[config.mk]
export PLATFORM = ihp-sg13g2
export DESIGN_NAME = mem_arbiter
export DESIGN_NICKNAME = d
export VERILOG_FILES = /design/src/rtl/lc3b_types.sv /design/src/rtl/arb_request_reg.sv /design/src/rtl/mem_arbiter.sv
export SDC_FILE = /design/constraint.sdc
export NUM_CORES = 1
export LEC_CHECK = 0
export ABC_CLOCK_PERIOD_IN_PS = 7450
export BUFFER_PORTS_ARGS = -buffer_cell sg13g2_buf_2
export CORE_AREA = 35 35 219 222
export DETAILED_ROUTE_END_ITERATION = 7
export DIE_AREA = 0 0 254 257
export PLACE_DENSITY = 0.83
export SYNTH_ARGS = -nofsm -noshare
export SYNTH_HDL_FRONTEND = slang
export SYNTH_SLANG_ARGS = --single-unit
[constraint.sdc]
create_clock -name clk -period 7.45 [get_ports clk]
set_clock_uncertainty 0.1 [all_clocks]
set_input_delay 1.49 -clock clk [delete_from_list [all_inputs] [get_ports clk]]
set_output_delay 1.49 -clock clk [all_outputs]
set_load 0.05 [all_outputs]
[src/rtl/lc3b_types.sv]
// Shared LC-3b bus types plus the memory arbiter's state, port and request types.
package lc3b_types;

  typedef logic [127:0] lc3b_line;
  typedef logic [11:0]  lc3b_wb_adr;
  typedef logic [15:0]  lc3b_word;

  typedef enum logic [1:0] {
    IDLE    = 2'd0,
    SERVE_I = 2'd1,
    SERVE_D = 2'd2
  } arb_state_t;

  typedef enum logic {
    PORT_I = 1'b0,
    PORT_D = 1'b1
  } arb_port_t;

  // One captured downstream transaction: 12 + 128 + 16 + 2 bits.
  typedef struct packed {
    lc3b_wb_adr addr;
    lc3b_line   wdata;
    lc3b_word   sel;
    logic       write;
    logic       read;
  } arb_req_t;

  localparam int ARB_REQ_W = $bits(arb_req_t);

  // Winner among pending ports; on a tie the port that did not win last time goes.
  function automatic arb_port_t pick_port(input logic i_pend, input logic d_pend,
                                          input arb_port_t last);
    if (i_pend && d_pend) return (last == PORT_I) ? PORT_D : PORT_I;
    else if (d_pend)      return PORT_D;
    else                  return PORT_I;
  endfunction

endpackage

[src/rtl/arb_request_reg.sv]
// Request register: holds the granted transaction for the whole SERVE phase.
module arb_request_reg
  import lc3b_types::*;
(
  input  logic     clk,
  input  logic     rst,
  input  logic     load,
  input  arb_req_t req_in,
  output arb_req_t req_out
);

  arb_req_t req_d, req_q;

  always_comb begin
    // NOTE: default first so every path assigns req_d and no latch is inferred.
    req_d = req_q;
    if (load) req_d = req_in;
  end

  always_ff @(posedge clk or posedge rst) begin
    // NOTE: cleared on reset so the downstream bus shows zeros; bulk storage arrays are normally left unreset.
    if (rst) req_q <= '0;
    // NOTE: non-blocking so every flop samples pre-edge values regardless of block order.
    else     req_q <= req_d;
  end

  assign req_out = req_q;

endmodule

[src/rtl/mem_arbiter.sv]
// Two-port round-robin arbiter sharing one line-wide physical memory between
// the instruction fetch port and the data port.
module mem_arbiter
  import lc3b_types::*;
(
  input  logic       clk,
  input  logic       rst,

  input  logic       ifetch_read,
  input  lc3b_wb_adr ifetch_address,
  output lc3b_line   ifetch_rdata,
  output logic       ifetch_resp,

  input  logic       mem_read,
  input  logic       mem_write,
  input  lc3b_wb_adr mem_address,
  input  lc3b_line   mem_wdata,
  input  lc3b_word   mem_sel,
  output lc3b_line   mem_rdata,
  output logic       mem_resp,

  output logic       pmem_read,
  output logic       pmem_write,
  output lc3b_wb_adr pmem_address,
  output lc3b_line   pmem_wdata,
  output lc3b_word   pmem_sel,
  input  lc3b_line   pmem_rdata,
  input  logic       pmem_resp
);

  arb_state_t state_d, state_q;
  arb_port_t  last_d, last_q;
  arb_port_t  grant_port;
  logic       data_pend;
  logic       grant_load;
  arb_req_t   req_in, req_q;

  assign data_pend = mem_read | mem_write;

  always_ff @(posedge clk or posedge rst) begin
    if (rst) begin
      state_q <= IDLE;
      last_q  <= PORT_I;
    end else begin
      state_q <= state_d;
      last_q  <= last_d;
    end
  end

  always_comb begin
    state_d     = state_q;
    last_d      = last_q;
    grant_load  = 1'b0;
    grant_port  = PORT_I;
    req_in      = '0;
    ifetch_resp = 1'b0;
    mem_resp    = 1'b0;

    unique case (state_q)
      IDLE: begin
        if (ifetch_read || data_pend) begin
          grant_port = pick_port(ifetch_read, data_pend, last_q);
          grant_load = 1'b1;
          last_d     = grant_port;
          if (grant_port == PORT_D) begin
            // Read and write together is treated as a write.
            req_in.addr  = mem_address;
            req_in.wdata = mem_wdata;
            req_in.sel   = mem_sel;
            req_in.write = mem_write;
            req_in.read  = ~mem_write;
            state_d      = SERVE_D;
          end else begin
            req_in.addr  = ifetch_address;
            req_in.read  = 1'b1;
            state_d      = SERVE_I;
          end
        end
      end
      SERVE_I: begin
        if (pmem_resp) begin
          ifetch_resp = 1'b1;
          state_d     = IDLE;
        end
      end
      SERVE_D: begin
        if (pmem_resp) begin
          mem_resp = 1'b1;
          state_d  = IDLE;
        end
      end
      default: state_d = IDLE;
    endcase
  end

  arb_request_reg u_request_reg (
    .clk     (clk),
    .rst     (rst),
    .load    (grant_load),
    .req_in  (req_in),
    .req_out (req_q)
  );

  // Downstream side comes only from registered state, never from requester inputs.
  assign pmem_read    = (state_q != IDLE) & req_q.read;
  assign pmem_write   = (state_q != IDLE) & req_q.write;
  assign pmem_address = req_q.addr;
  assign pmem_wdata   = req_q.wdata;
  assign pmem_sel     = req_q.sel;

  assign ifetch_rdata = pmem_rdata;
  assign mem_rdata    = pmem_rdata;

endmodule

### Yosys cells after proc, flatten, opt, wreduce, memory -nomap -nowiden

Index checks and enable logic that the tools add are counted.

* logic and storage cells: 41
* register bits after elaboration: 161
* input bits: 302

* reductions and logical operators: 7
* bitwise gates (word level): 4
* muxes and demuxes: 19
* eq/ne operators: 4

Operator list (count)
* 158-bit 2-to-1 mux: 2
* 145-bit 2-to-1 mux: 1
* 12-bit 2-to-1 mux: 1
* 1-bit 2-to-1 mux: 11
* 2-bit 2-to-1 mux: 3
* 2-bit case mux with 2 select lines: 1
* 2-bit AND reduction: 2
* 1-bit bitwise AND: 2
* 2-bit by 1-bit equality test with 1-bit output (second input constant): 1
* 2-bit equality test (second input constant): 1
* 2-bit logical NOT: 1
* 2-bit by 1-bit inequality test with 1-bit output (second input constant): 1
* 2-bit inequality test (second input constant): 1
* 2-bit nonzero test: 1
* 2-bit OR reduction: 1
* 1-bit logical AND: 1
* 1-bit logical OR: 1
* 1-bit inverter: 1
* 1-bit OR: 1

### Logic depth before layout (Yosys ltp)

* depth after elaboration: 8
* mapped depth: 8
* gate-level depth less buffers: 4

### Modules after synthesis

Synthesis repeated with hierarchy kept, for this count alone.

* cell total of the unflattened synthesis: 821
* area, all modules: 15460.5 um^2

Modules (own cells, without submodules)
* arb_request_reg: cells an instance 335, area each 11292.8 um^2, seq. area each 7740.2 um^2, instances 1
* mem_arbiter: cells an instance 486, area each 4167.7 um^2, seq. area each 147.0 um^2, instances 1

### Worst setup path after synthesis

OpenSTA, ideal clock, no wires.

* kind: input-to-output
* from: in pmem_resp
* to: out ifetch_resp
* buffers on the path: 0
* slack: 3.847 ns
* arrival time: 2.013 ns
* data required time: 5.860 ns
* stages on the path: 2
* path through: inv_1 -> nor3_1

* longest elaborated chain between the ends: 2

Ends and longest elaborated chain
* start, declared: line mem_arbiter.sv:28 `input logic pmem_resp`
* 1-bit 2-to-1 mux: line mem_arbiter.sv:81 `if (pmem_resp) begin`
* 1-bit 2-to-1 mux: line mem_arbiter.sv:59 `unique case (state_q)`
* end, declared: line mem_arbiter.sv:12 `output logic ifetch_resp,`

Every way passes these cells.

### Worst setup path in the final report

Same ends and word-level chain as after synthesis.

==> metrics <==
drt wl/cell=43.6 um; #FFs+latches synth=161; CP Launch Type=input port; synthesized area=0.0153 mm^2; cell with the most instances after synthesis=buf_1; max-slew violations=0; via density per instance=5.87; die area=0.0653 mm^2; Total Neg Setup Slack=0 ps; non-filler cells in the finished layout=1098; Die Y=257 um; max-fanout violation count=1; Post-CTS Setup Bufs=0; design area=0.0167 mm^2; PortBufs=333; DP Area=0.0152 mm^2; CTS Buffer Depth=3; crit end category=output pin; Core ar.=0.0334 mm^2; Syn. warnings=1; Final Cycle Share=47.0%; Max stage delay cell, worst path=buf_2; 1st-iter DRT viols=358; fin util=50.2%; failing checks=max-fanout violations; first drt pass iteration count=5; CP top delay family=buffers and inverters; TAP cells=0; worst slew pin tran=341 ps; RSZ-0062 raised after global routing=false; gr ovfl total=0; HPWL after DPL=40.4 mm; antenna violations before repair=0; CP peak stage delay=190 ps; run status=finished with violations; share of layout cells above drive strength 1=35.0%; via count=6450; Initial Utilization=45.9%; Mapped Nets=1392; VDD IR max=4.92 mV; Post-route DRC=0; Netlist cell types=19; Setup Crit Path Kind=in2out; Most common cell on crit path=buf_2; critical-path maximum fanout=3; worst rel slew slack=86.4%; Critical Path AT=1910 ps; Area contributors post-synth=dfrbpq_1 (52%), buf_1 (20%), o21ai_1 (8.7%); Crit path required time=5860 ps; Gate Count Post-Synth=1090; GRT Overall Usage=9.12%; fmax=286 MHz; Tightest Hold Check Type=reg2reg; Reg clk slew, reported paths=20 ps; Pwr Density=252 mW/mm^2; final setup vio count=0; CTS buffer count=49; largest net degree at the start of global routing=17; leakage power=1180 nW; GPL Wtd Cong=0.612; CTS Hold Buffers Added=0; Clock Latency Late Sink=370 ps; clk sink count=161; I/O pins=718; top cells by count, synth=buf_1 (412), dfrbpq_1 (161), nand2_1 (151), inv_1 (147), o21ai_1 (147); Detail Route Antenna Nets=0; first-pass GRT wire length=62.8 mm; Post-synth top flop=dfrbpq_1; Synth area leader=dfrbpq_1; clk root buf=buf_8; nets@finish=1401; die width=254 um; # resized after CTS=0; H-tree levels=5; Fin. Hold Viols=0; final WL=47.9 mm; Layout area overhead=9.33%; diode count=0; post-synth top area share=51.5%; minimum clock period=3500 ps; Seq/Total Area, Yosys=51.5%; vias in the first global route=6629; crit path cell chain=buf_2 -> inv_1 -> nor3_1 -> buf_2; Fill cells=1785; max_cap viols=0; Post-Synthesis Mean Instance Area=14.0 um^2; Crit path buffers/inverters=3; # placed instances=1048; num rows=48; CTS tree=built
final timing paths:
path | start | to | slack [ps] | cells past startpoint
worst max-delay path | pmem_resp | ifetch_resp | 3950 | 4
worst min-delay path | u_request_reg.req_out[54]$_DFFE_PP0P_ | u_request_reg.req_out[54]$_DFFE_PP0P_ | 180 | 2
worst max register to register | state_q[1]$_DFFE_PP0P_ | u_request_reg.req_out[148]$_DFFE_PP0P_ | 5400 | 9
worst min register to register | u_request_reg.req_out[54]$_DFFE_PP0P_ | u_request_reg.req_out[54]$_DFFE_PP0P_ | 180 | 2
max in group asynchronous | rst | u_request_reg.req_out[2]$_DFFE_PP0P_ | 4590 | 8
min in group asynchronous | rst | u_request_reg.req_out[85]$_DFFE_PP0P_ | 1360 | 2
final cells by class:
class | instances | area, um^2 | share of cell area (%)
clock inverters | 1 | 5.44 | 0.0325
clock buffers | 49 | 1500 | 8.99
repair buffers | 406 | 3550 | 21.2
flip-flops and latches | 161 | 7890 | 47.1
multi-input cells | 334 | 2990 | 17.9
inverters | 147 | 800 | 4.78
registers in the layout (all words and copies together) (netlist names):
register and cells:
state_q 2, u_request_reg.req_out 158, last_q 1
per-layer routing:
layer	track usage (%)	vias to the layer above	wire, um
Metal1	-	3055	-
Metal2	19.0	3128	21600
Metal3	15.9	257	23000
Metal4	1.97	10	3120
Metal5	0.0838	-	124
cell usage in the layout, fill, tap and decap left out, drive strengths merged:
master  count
nand2     152
and2        1
buf       455
nor2        1
and3        1
a21oi       1
nor3        1
or2         1
o21ai     147
nand2b      1
inv       148
nor2b       3
mux2       25
dfrbpq    161
logic make-up (layout without fill, tap and decap cells):
kind of cell    count (synthesis)  in the layout  share of synthesized area [%]
flops                         161            161                           51.5
mux                            25             25                           2.96
buf+inv                       595            603                           29.0
compound gates                148            148                           8.77
simple gates                  161            161                           7.80
report_power, final:
group / switching [mW] / internal, mW / total, mW
Combinational: 1.09 / 0.390 / 1.48
Clock: 0.297 / 0.637 / 0.935
Sequential: 0.122 / 1.69 / 1.81
Total: 1.51 / 2.72 / 4.23
per-stage QoR:
step / power [mW] / worst slack (ps) / hold slack [ps]
3_5_place_dp: 3.30 / 3960 / 175
5_1_grt: 4.39 / 3920 / 191
2_1_floorplan: 3.15 / 2910 / 160
6_report: 4.23 / 3950 / 180
4_1_cts: 4.24 / 3960 / 182
3_3_place_gp: 3.26 / 4010 / 171
worst min-delay path, stage by stage (launching register included):
cell,delay [ps]
dfrbpq_1,170
nand2_1,40
o21ai_1,40
(Power assumes the default switching activity.)
